$ cat config.mk
export PLATFORM = asap7
export DESIGN_NAME = cpu_sequencer
export DESIGN_NICKNAME = d
export VERILOG_FILES = /design/src/rtl/cpu_sequencer.sv
export SDC_FILE = /design/constraint.sdc
export NUM_CORES = 1
export LEC_CHECK = 0
export ABC_AREA = 1
export BUFFER_PORTS_ARGS = -buffer_cell BUFx2_ASAP7_75t_R
export CAP_MARGIN = 20
export CELL_PAD_IN_SITES_DETAIL_PLACEMENT = 2
export CELL_PAD_IN_SITES_GLOBAL_PLACEMENT = 2
export CORE_ASPECT_RATIO = 1.75
export CORE_MARGIN = 2
export CORE_UTILIZATION = 25
export CORNER = TC
export DETAILED_ROUTE_END_ITERATION = 6
export GPL_TIMING_DRIVEN = 0
export HOLD_SLACK_MARGIN = 8.0
export PLACE_DENSITY_LB_ADDON = 0.1
export SLEW_MARGIN = 5
export SYNTH_ARGS = -nofsm -noshare
export SYNTH_HDL_FRONTEND = slang
export SYNTH_SLANG_ARGS = --single-unit
$ cat constraint.sdc
# times in ps, capacitances in fF
create_clock -name clk -period 401 [get_ports clk]
set_clock_uncertainty 10 [all_clocks]
set_input_delay 60.15 -clock clk [delete_from_list [all_inputs] [get_ports clk]]
set_output_delay 60.15 -clock clk [all_outputs]
set_load 3 [all_outputs]
$ cat src/rtl/cpu_sequencer.sv
// cpu_sequencer
//   Instruction-cycle state machine feeding the control LUT. An instruction byte
//   is accepted over a valid/ready handshake into the instruction register (IR).
//   The sequencer then steps FETCH -> DECODE -> EXECUTE -> WRITEBACK -> OUTPUT and
//   presents {instruction, state} to the LUT. NOP returns after EXECUTE, LOAD
//   returns after WRITEBACK, and every other instruction waits in OUTPUT until the
//   downstream consumer takes the result.
//
// Ports
//   clk          in   rising-edge clock
//   rst          in   synchronous reset, active-high (wins over ena)
//   ena          in   global enable; 0 freezes every register
//   halt         in   blocks acceptance of a new instruction while in FETCH
//   instr_in     in   incoming instruction byte
//   instr_valid  in   instr_in is valid
//   instr_ready  out  sequencer can accept instr_in this cycle
//   instruction  out  latched IR
//   state        out  cycle state (FETCH=0 .. OUTPUT=4)
//   out_valid    out  OUTPUT-phase result available (registered)
//   out_ready    in   consumer accepts the result
//   busy         out  state != FETCH
//   retired      out  count of completed instructions, wraps
module cpu_sequencer #(
  parameter logic [3:0] LOAD_OPCODE = 4'hA,
  parameter logic [7:0] NOP_INSTR   = 8'h00,
  parameter int         CNT_W       = 16
) (
  input  logic             clk,
  input  logic             rst,
  input  logic             ena,
  input  logic             halt,
  input  logic [7:0]       instr_in,
  input  logic             instr_valid,
  output logic             instr_ready,
  output logic [7:0]       instruction,
  output logic [2:0]       state,
  output logic             out_valid,
  input  logic             out_ready,
  output logic             busy,
  output logic [CNT_W-1:0] retired
);

  typedef enum logic [2:0] {
    FETCH     = 3'b000,
    DECODE    = 3'b001,
    EXECUTE   = 3'b010,
    WRITEBACK = 3'b011,
    OUTPUT    = 3'b100
  } state_t;

  // The state register is a plain 3-bit vector rather than state_t so that the
  // unused codes 101..111 are representable and can be recovered from.
  logic [2:0]       state_q;
  logic [2:0]       state_d;
  logic [7:0]       ir_q;
  logic [7:0]       ir_d;
  logic             out_valid_q;
  logic [CNT_W-1:0] retired_q;
  logic             retire;
  logic             accept;

  assign instr_ready = ena & ~halt & (state_q == FETCH);
  assign accept      = instr_valid & instr_ready;
  assign busy        = (state_q != FETCH);
  assign state       = state_q;
  assign instruction = ir_q;
  assign out_valid   = out_valid_q;
  assign retired     = retired_q;

  always_comb begin
    state_d = state_q;
    ir_d    = ir_q;
    retire  = 1'b0;
    case (state_q)
      FETCH: begin
        if (accept) begin
          ir_d    = instr_in;
          state_d = DECODE;
        end
      end
      DECODE: state_d = EXECUTE;
      EXECUTE: begin
        if (ir_q == NOP_INSTR) begin
          state_d = FETCH;
          retire  = 1'b1;
        end else begin
          state_d = WRITEBACK;
        end
      end
      WRITEBACK: begin
        if (ir_q[3:0] == LOAD_OPCODE) begin
          state_d = FETCH;
          retire  = 1'b1;
        end else begin
          state_d = OUTPUT;
        end
      end
      OUTPUT: begin
        if (out_valid_q && out_ready) begin
          state_d = FETCH;
          retire  = 1'b1;
        end
      end
      // Illegal codes fall back to FETCH without retiring; IR is left alone.
      default: state_d = FETCH;
    endcase
  end

  always_ff @(posedge clk) begin
    if (rst) begin
      state_q     <= FETCH;
      ir_q        <= 8'h00;
      out_valid_q <= 1'b0;
      retired_q   <= '0;
    end else if (ena) begin
      state_q     <= state_d;
      ir_q        <= ir_d;
      // Registered result flag: high exactly while the machine sits in OUTPUT.
      out_valid_q <= (state_d == OUTPUT);
      if (retire) begin
        retired_q <= retired_q + CNT_W'(1);
      end
    end
  end

endmodule

==> flow_summary.toml, run 1 <==
[yosys]
synth.net_count = 220
ys_warn_count = 1
synth_cells = 206
synth_adder_area_share = 0
synth-simple-area-share = 0.3021
synth-compound-area-share = 0.2338
synth_comb_area_leader = "simple AND/OR/NAND/NOR gates"
ys_seq_elements = 27
syn_avg_cell_area_um2 = 0.1253
synth_area_um2 = 25.82
ys_types = 27
synth_xor_area_frac = 0.05590
synth-seq-area-share = 0.3049

[clocking]
cts_sinks = 27
ctsHoldBuffers = 0
post-cts-setup-buffers = 0
cts_root_buf = "BUFx4"
cts-htree-levels = 1
cts_resized = 0
tritoncts = "built"
cts.path.max_buffers = 2
path_clk_slew_ps = 30
clkLatencyLatePin_ps = 56
cts_buffers = 3

[die]
dieArea_um2 = 203.8
die_y_um = 17.44
placementRows = 49
start_util = 0.2563
dieWidth_um = 11.68
io_pins = 44
fp.coreArea_um2 = 100.7

[route]
via_count = 1763
dr.first_iter.drc_count = 13
via_per_inst = 5.037
wl_m2_um = 196
drtAntennaViolNets = 0
wirelength_um = 632
drc_errors = 0
m3_length_um = 354
wl_m4_um = 55
firstDrtPassIters = 3
detail_route.wl_per_cell_um = 1.806

[layout]
area_growth_pct = 24.39
n_antenna_cell = 0
layout-drive-gt1-share = 0.2937
finish.utilization = 0.3189
fin_nets = 267

[global_routing]
grt_pass1_wl_um = 1002
grt_overflow = 0
grt_max_degree = 15
grt_pass1_vias = 1918
grt_use_total = 0.03951

[critical_path]
critPathKind = "flip-flop to primary output"
cpMaxStageDelayCell = "DFFHQNx1"
cp-start-kind = "flip-flop"
crit_start = "state[2]$_SDFFE_PP0P_"
ff2ff_path_depth = 9
end_kind = "primary output"
rrSetupSlack_ps = 118
cp.arrival_ps = 252
reg2reg_to = "retired[10]$_SDFFE_PP0P_"
cp_cell_sequence = "INVx4, OR3x1, BUFx6f, NOR3x2, BUFx2"
slowest_delay_ps = 82
cp_max_fo = 5
rr_startpoint = "state[2]$_SDFFE_PP0P_"
timing.critical_path.to = "instr_ready"
cp.required_ps = 331

[sta]
fmax_mhz = 3107
worstMarginPinSlew_ps = 75.85
max_slew_margin = 0.7630
period_share = 0.8027
finalSetupViolations = 0
period_needed_ps = 321.9
tns_ps = 0
finalHoldViolCount = 0
rsz0062_at_grt = "false"
finalMaxSlewViolations = 0

[placed_design]
io_buffers = 42
dp_hpwl_um = 535.1
globalplace.congestion = 0.5304

[hold_path]
worstHoldPathType = "primary input to flip-flop"

[pwr]
ir_drop_mv = 1.305
power.density_nw_per_um2 = 4876
p_leak_nw = 27.33

[outcome]
outcome = "finished clean"

[run]
maxCapViolCount = 0
-- area by class of cell --
cell class,count,area [um2]
flip-flops and latches,27,7.873
plain buffers,8,1.035
multi-input cells,139,15.28
inverters,32,1.633
clock buffers,4,0.3791
repair buffers,42,3.062
well taps,98,2.858
fillers,600,68.61
-- sequential cells by signal, summed over array words and instances, names as in the netlist --
signal / cells
retired: 16
instruction: 8
state: 3
-- metrics by stage --
step	power, mW	setup WS (ps)	cells	cell area [um2]	hold WS, ps
floorplan	0.1100	135.1	206	25.82	45.51
global placement	0.1188	118.7	346	31.74	48.23
detailed placement	0.1189	119.0	346	31.74	49.15
CTS	0.1589	77.68	350	32.12	9.899
global route	0.1626	69.08	350	32.12	9.492
finish	0.1566	79.11	350	32.12	11.42
-- routing by layer --
metal | GRT usage | share of wire | vias up
M7 | 0 | 0 | -
M6 | 0 | 0 | 0
M5 | 0.01410 | 0.041 | 0
M4 | 0.02044 | 0.087 | 24
M3 | 0.09407 | 0.56 | 69
M2 | 0.06089 | 0.31 | 930
M1 | - | - | 740
-- power breakdown --
group | switching, mW | internal [mW]
combinational | 0.0184 | 0.0115
sequential | 0.00291 | 0.0818
clock | 0.0258 | 0.0162
-- placed cells by master, fill, tap and decap left out, drive strengths merged, types with 3 or more instances in the layout --
master | netlist | final
AND3 | 3 | 3
AOI21 | 31 | 31
BUF | 8 | 54
DFFHQN | 27 | 27
INV | 32 | 32
NAND2 | 39 | 39
NAND3 | 6 | 6
NOR2 | 24 | 24
OAI21 | 15 | 15
XOR2 | 9 | 9
-- worst min-delay path by stage --
stage / from / end / slack, ps / depth (start not counted)
floorplan: instruction[4]$_SDFFE_PP0P_ / instruction[4]$_SDFFE_PP0P_ / 46 / 1
global placement: instruction[5]$_SDFFE_PP0P_ / instruction[5]$_SDFFE_PP0P_ / 48 / 1
detailed placement: instruction[5]$_SDFFE_PP0P_ / instruction[5]$_SDFFE_PP0P_ / 49 / 1
CTS: instr_in[2] / instruction[2]$_SDFFE_PP0P_ / 10 / 3
global route: instr_in[4] / instruction[4]$_SDFFE_PP0P_ / 9 / 3
finish: instr_in[2] / instruction[2]$_SDFFE_PP0P_ / 11 / 3
-- logic make-up after synthesis --
logic type,count (synthesis)
xor gates and xnor gates,9
and+or+nand+nor,80
DFF,27
buffers and inverters,40
AOI/OAI and AO/OA,50
-- worst max-delay path, delay by kind of cell, from the launching register on --
family                 cells  cell delay (ps)
DFF                        1               82
and+or+nand+nor            2               48
buffers and inverters      3               63
-- cell usage after synthesis --
library cell | n | area share
BUFx6f | 3 | 0.017
AO21x1 | 1 | 0.0034
BUFx2 | 3 | 0.0085
INVx3 | 2 | 0.0056
AND4x1 | 1 | 0.0040
INVx2 | 2 | 0.0045
NOR3x1 | 1 | 0.0062
AOI211x1 | 1 | 0.0068
AND3x1 | 3 | 0.010
NAND3x1 | 6 | 0.037
OAI21x1 | 15 | 0.068
BUFx4f | 1 | 0.0045
INVx5 | 1 | 0.0040
AOI221x1 | 2 | 0.016
INVx1 | 25 | 0.042
NAND2x1 | 38 | 0.13
BUFx12f | 1 | 0.010
AOI21x1 | 31 | 0.14
OR3x1 | 2 | 0.0068
OR4x1 | 1 | 0.0040
INVx4 | 2 | 0.0068
DFFHQNx1 | 27 | 0.30
XOR2x2 | 9 | 0.056
NAND2x2 | 1 | 0.0056
NOR3x2 | 1 | 0.011
NOR2x1 | 24 | 0.081
AND2x2 | 2 | 0.0068
Power figures use the tool's default switching activity.
==> run 2, diff against run 1 <==
==> constraint.sdc (replaced) <==
# times in ps, capacitances in fF
create_clock -name clk -period 280 [get_ports clk]
set_clock_uncertainty 10 [all_clocks]
set_input_delay 42 -clock clk [delete_from_list [all_inputs] [get_ports clk]]
set_output_delay 42 -clock clk [all_outputs]
set_load 3 [all_outputs]
==> run 2 against run 1 <==
Against the previous run: first-iteration DRC count rose by 7.7%; combinational power rose by 61%; final area rose by 5.1%; cell count rose by 5.1%; wire length rose by 1.1%; clock power rose by 43%; die area did not move; sequential power rose by 43%; clock-buffer cell count did not move; utilization rose by 1.6 points; power rose by 46%.
==> flow_summary.toml, run 2 (synthesized netlist as in run 1, its figures left out) <==
[die]
dieWidth_um = 11.68
placementRows = 49
io_pins = 44
die_y_um = 17.44
dieArea_um2 = 203.8
fp.coreArea_um2 = 100.7
start_util = 0.2563

[placed_design]
place_area_um2 = 31.74
io_buffers = 42
dp_hpwl_um = 535.1
place_inst = 346
globalplace.congestion = 0.5304

[layout]
area_growth_pct = 30.72
fin_nets = 285
instances_no_fill = 368
stdcell_area_um2 = 33.75
layout-drive-gt1-share = 0.3481
most-common-layout-cells = "BUFx2, NAND2x1, AOI21x1"
finish.utilization = 0.3351
final_common_cell = "BUFx2"
n_antenna_cell = 0
largest_reg_flops = 16

[clocking]
cts_buffers = 3
tritoncts = "built"
clkLatencyLatePin_ps = 57
cts.path.max_buffers = 2
cts_sinks = 27
cts-htree-levels = 1
path_clk_slew_ps = 30
cts_root_buf = "BUFx4"

[route]
top_layer = "M5"
drc_errors = 0
wl_m4_um = 50
m3_length_um = 361
via_count = 1814
dr.first_iter.drc_count = 14
via_per_inst = 4.929
wl_m2_um = 201
firstDrtPassIters = 3
drtAntennaViolNets = 0
detail_route.wl_per_cell_um = 1.736
wirelength_um = 639

[sta]
rsz0062_at_grt = "true"
period_needed_ps = 274.0
period_share = 0.9787
worstMarginPinSlew_ps = 74.44
finalMaxSlewViolations = 0
finalSetupViolations = 0
tns_ps = 0
max_slew_margin = 0.7674
fmax_mhz = 3649
finalHoldViolCount = 0

[global_routing]
grt_use_total = 0.03985
grt_pass1_vias = 1978
grt_pass1_wl_um = 1018
grt_overflow = 0
grt_max_degree = 16

[critical_path]
cpMaxStageDelayCell = "DFFHQNx1"
ff2ff_path_depth = 8
end_kind = "primary output"
cp.required_ps = 228
slowest_delay_ps = 66
cp-start-kind = "flip-flop"
cp_cell_sequence = "INVx3, OR3x1, NOR3x2, BUFx6f"
cp_max_fo = 6
critPathKind = "flip-flop to primary output"
cp.arrival_ps = 222

[hold_path]
min_delay_path_depth = 4
worstHoldPathType = "primary input to flip-flop"

[pwr]
p_leak_nw = 29.88
ir_drop_mv = 1.859
power.density_nw_per_um2 = 6786

[outcome]
outcome = "finished clean"

[run]
maxCapViolCount = 0
[run 2: cell types whose count changed in the layout (fill, tap and decap cells not counted)]
| cell | previous run | this run |
|---|---|---|
| INVx6 | 0 | 1 |
| NOR2x2 | 0 | 1 |
| BUFx3 | 0 | 8 |
| BUFx4f | 1 | 0 |
| BUFx2 | 46 | 55 |
| INVx4 | 2 | 1 |
| DFFHQNx2 | 0 | 1 |
| DFFHQNx1 | 27 | 26 |
| BUFx6f | 3 | 5 |
| NOR2x1 | 24 | 23 |
[run 2: path summary, 6_finish.rpt]
| check | startpoint | end | slack, ps |
|---|---|---|---|
| max | state[1]$_SDFFE_PP0P_ | instr_ready | 6 |
| min | instr_in[2] | instruction[2]$_SDFFE_PP0P_ | 10 |
| max reg2reg | state[2]$_SDFFE_PP0P_ | retired[14]$_SDFFE_PP0P_ | 10 |
| min reg2reg | instruction[7]$_SDFFE_PP0P_ | instruction[7]$_SDFFE_PP0P_ | 48 |
[run 2: repair_timing]
action / CTS / global route
setup buffers: 6 / 4
hold buffers: 10 / 0
setup endpoints to repair: 12 / 17
endpoints found under the hold margin: 15 / 0
resized for setup: 3 / 4
pin swaps: 1 / 3
gates cloned: 0 / 0
[run 2: layout make-up]
cell class              count  area, um2
plain buffers               6     0.7727
clock buffers               4     0.3791
fillers                   614      66.98
inverters                  32      1.662
multi-input cells         139      15.34
flip-flops and latches     27      7.888
well taps                  98      2.858
repair buffers             62      4.855
[run 2: stage by stage]
step	hold slack [ps]	power (mW)	setup slack (ps)
2_1_floorplan	39.49	0.1575	14.15
3_3_place_gp	48.23	0.1702	-2.272
3_5_place_dp	49.15	0.1702	-2.026
4_1_cts	8.859	0.2308	0.004025
5_1_grt	8.481	0.2378	-2.604
6_report	10.12	0.2290	5.967
[run 2: critical path, delay by kind of cell, from the launching register on]
kind / cells / cell delay (ps)
flops: 1 / 66
simple gates: 2 / 61
buf+inv: 2 / 36
[run 2: metal layers]
metal	up-vias	global-route usage
M3	65	0.09510
M2	949	0.06262
M1	776	-
M5	0	0.01390
M6	0	0
M7	-	0
M4	24	0.01926
[run 2: report_power, final]
group / internal, mW / total (mW) / switching [mW]
combinational: 0.0202 / 0.0481 / 0.0279
sequential: 0.117 / 0.121 / 0.00364
clock: 0.0232 / 0.0600 / 0.0368
==> run 3, diff against run 2 <==
--- a/config.mk
+++ b/config.mk
@@ -18,6 +18,7 @@
 export GPL_TIMING_DRIVEN = 0
 export HOLD_SLACK_MARGIN = 8.0
 export PLACE_DENSITY_LB_ADDON = 0.1
+export SKIP_CTS_REPAIR_TIMING = 1
 export SLEW_MARGIN = 5
 export SYNTH_ARGS = -nofsm -noshare
 export SYNTH_HDL_FRONTEND = slang
==> constraint.sdc (replaced) <==
# times in ps, capacitances in fF
create_clock -name clk -period 280 [get_ports clk]
set_clock_uncertainty 10 [all_clocks]
set_input_delay 42 -clock clk [delete_from_list [all_inputs] [get_ports clk]]
set_output_delay 42 -clock clk [all_outputs]
set_load 2 [all_outputs]
==> run 3 against run 2 <==
Against the previous run: sequential power hardly changed; critical path depth stayed put; register-to-register slack better by 3 ps; sequential share of layout area is 0.38 points lower; power hardly changed; highest routed layer unchanged; largest power group unchanged; fmax is 2.1% lower; global-route usage hardly changed; clock power hardly changed.
==> flow_summary.toml, run 3 (synthesized netlist as in run 1, its figures left out) <==
[outcome]
outcome = "finished clean"

[critical_path]
end_kind = "primary output"
crit_start = "state[0]$_SDFFE_PP0P_"
rr_startpoint = "state[2]$_SDFFE_PP0P_"
reg2reg_to = "instruction[7]$_SDFFE_PP0P_"
rrSetupSlack_ps = 13
timing.critical_path.to = "instr_ready"
cp.required_ps = 228
cp.arrival_ps = 228
ff2ff_path_depth = 8
cp-start-kind = "flip-flop"
critPathKind = "flip-flop to primary output"
cp_max_fo = 4

[pwr]
p_sw_frac = 0.2917
p_leak_nw = 31.23
seq_power_share = 0.528
ir_drop_mv = 1.859
intPower_mw = 0.1623
clock_power_share = 0.260
power.density_nw_per_um2 = 6683
pwr-share-comb = 0.211
net-switching-power_mw = 0.06689

[global_routing]
grt_overflow = 0
grt-busiest-layer = "M3"
grt_pass1_wl_um = 1002
use_m2 = 0.06089
grt_use_total = 0.03951
grt_max_degree = 15
grt_use_m3 = 0.09407
grt_pass1_vias = 1918
grtUsagem4 = 0.02044

[sta]
finalMaxSlewViolations = 0
finalSetupViolations = 0
period_share = 0.9993
finalHoldViolCount = 0
fmax_mhz = 3574
worstMarginPinSlew_ps = 72.90
finalWorstSetupSlack_ps = 0.1992
max_slew_margin = 0.7722
period_needed_ps = 279.8
rsz0062_at_grt = "true"

[route]
wl_m4_um = 48
firstDrtPassIters = 3
drc_errors = 0
via_count = 1828
m3_length_um = 359
wl_m2_um = 202
dr.first_iter.drc_count = 12
drtAntennaViolNets = 0
wirelength_um = 637
via_per_inst = 4.901
detail_route.wl_per_cell_um = 1.708

[die]
fp.coreArea_um2 = 100.7
io_pins = 44
placementRows = 49
dieArea_um2 = 203.8
dieWidth_um = 11.68
die_y_um = 17.44
start_util = 0.2563

[clocking]
tritoncts = "built"
cts.path.max_buffers = 2
clkLatencyLatePin_ps = 56
cts_buffers = 3
path_clk_slew_ps = 30
cts_root_buf = "BUFx4"
cts-htree-levels = 1
cts_sinks = 27

[placed_design]
io_buffers = 42
globalplace.congestion = 0.5304
place_area_um2 = 31.74
dp_hpwl_um = 535.1
place_ws_ps = -2.026

[layout]
n_antenna_cell = 0
fillers = 626
stdcell_area_um2 = 34.31
most-common-layout-cells = "BUFx2, NAND2x1, AOI21x1"
area_growth_pct = 32.86
final_common_cell = "BUFx2"
fin_nets = 290
layout-drive-gt1-share = 0.3600
largest_reg_flops = 16

[run]
maxCapViolCount = 0

[hold_path]
worstHoldPathType = "primary input to flip-flop"
## run 3: changes by cell type in the layout (fill, tap and decap cells not counted), sizes merged
cell  before  now
BUF       72   77
## run 3: cell type report
class / count / area, um2 / share of cell area
repair buffers: 66 / 5.147 / 0.1500
clock buffers: 4 / 0.3791 / 0.01105
inverters: 32 / 1.662 / 0.04845
well taps: 98 / 2.858 / 0.08330
flip-flops and latches: 27 / 7.888 / 0.2299
plain buffers: 7 / 1.035 / 0.03017
multi-input cells: 139 / 15.34 / 0.4471
## run 3: critical path, stage by stage, from the launching register on
cell and delay [ps]:
DFFHQNx1 72, INVx3 17, OR3x1 42, NOR3x2 20, BUFx6f 20
## run 3: power by group through the flow
stage / Combinational, mW / Sequential, mW / Clock [mW]
6_report: 0.0484 / 0.121 / 0.0597
5_1_grt: 0.0511 / 0.121 / 0.0659
4_1_cts: 0.0423 / 0.121 / 0.0622
3_5_place_dp: 0.0422 / 0.126 / 0
3_3_place_gp: 0.0422 / 0.126 / 0
2_1_floorplan: 0.0301 / 0.126 / 0
## run 3: metrics by stage
step                      hold slack (ps)  setup TNS (ps)  utilization  total power [mW]  cells
after floorplan                     39.49               0            -            0.1560    206
after global placement              48.23          -13.76       0.3151            0.1686    346
after detailed placement            49.15          -14.98       0.3151            0.1687    346
after CTS                          -8.251          -62.58       0.3189            0.2260    350
after global routing                8.483          -9.320       0.3406            0.2384    373
final                               10.39               0       0.3406            0.2293    373
## run 3: worst min path at each step
stage	from	endpoint	slack, ps	cells past startpoint
5_1_grt	instr_in[0]	instruction[0]$_SDFFE_PP0P_	8	4
2_1_floorplan	instr_in[0]	instruction[0]$_SDFFE_PP0P_	39	2
4_1_cts	instr_in[2]	instruction[2]$_SDFFE_PP0P_	-8	3
6_report	instr_in[2]	instruction[2]$_SDFFE_PP0P_	10	4
3_3_place_gp	instruction[5]$_SDFFE_PP0P_	instruction[5]$_SDFFE_PP0P_	48	1
3_5_place_dp	instruction[5]$_SDFFE_PP0P_	instruction[5]$_SDFFE_PP0P_	49	1
## run 3: per-layer routing
metal / share of wire / vias up
M1: - / 786
M2: 0.32 / 957
M3: 0.56 / 61
M4: 0.075 / 24
M5: 0.041 / 0
M6: 0 / 0
M7: 0 / -
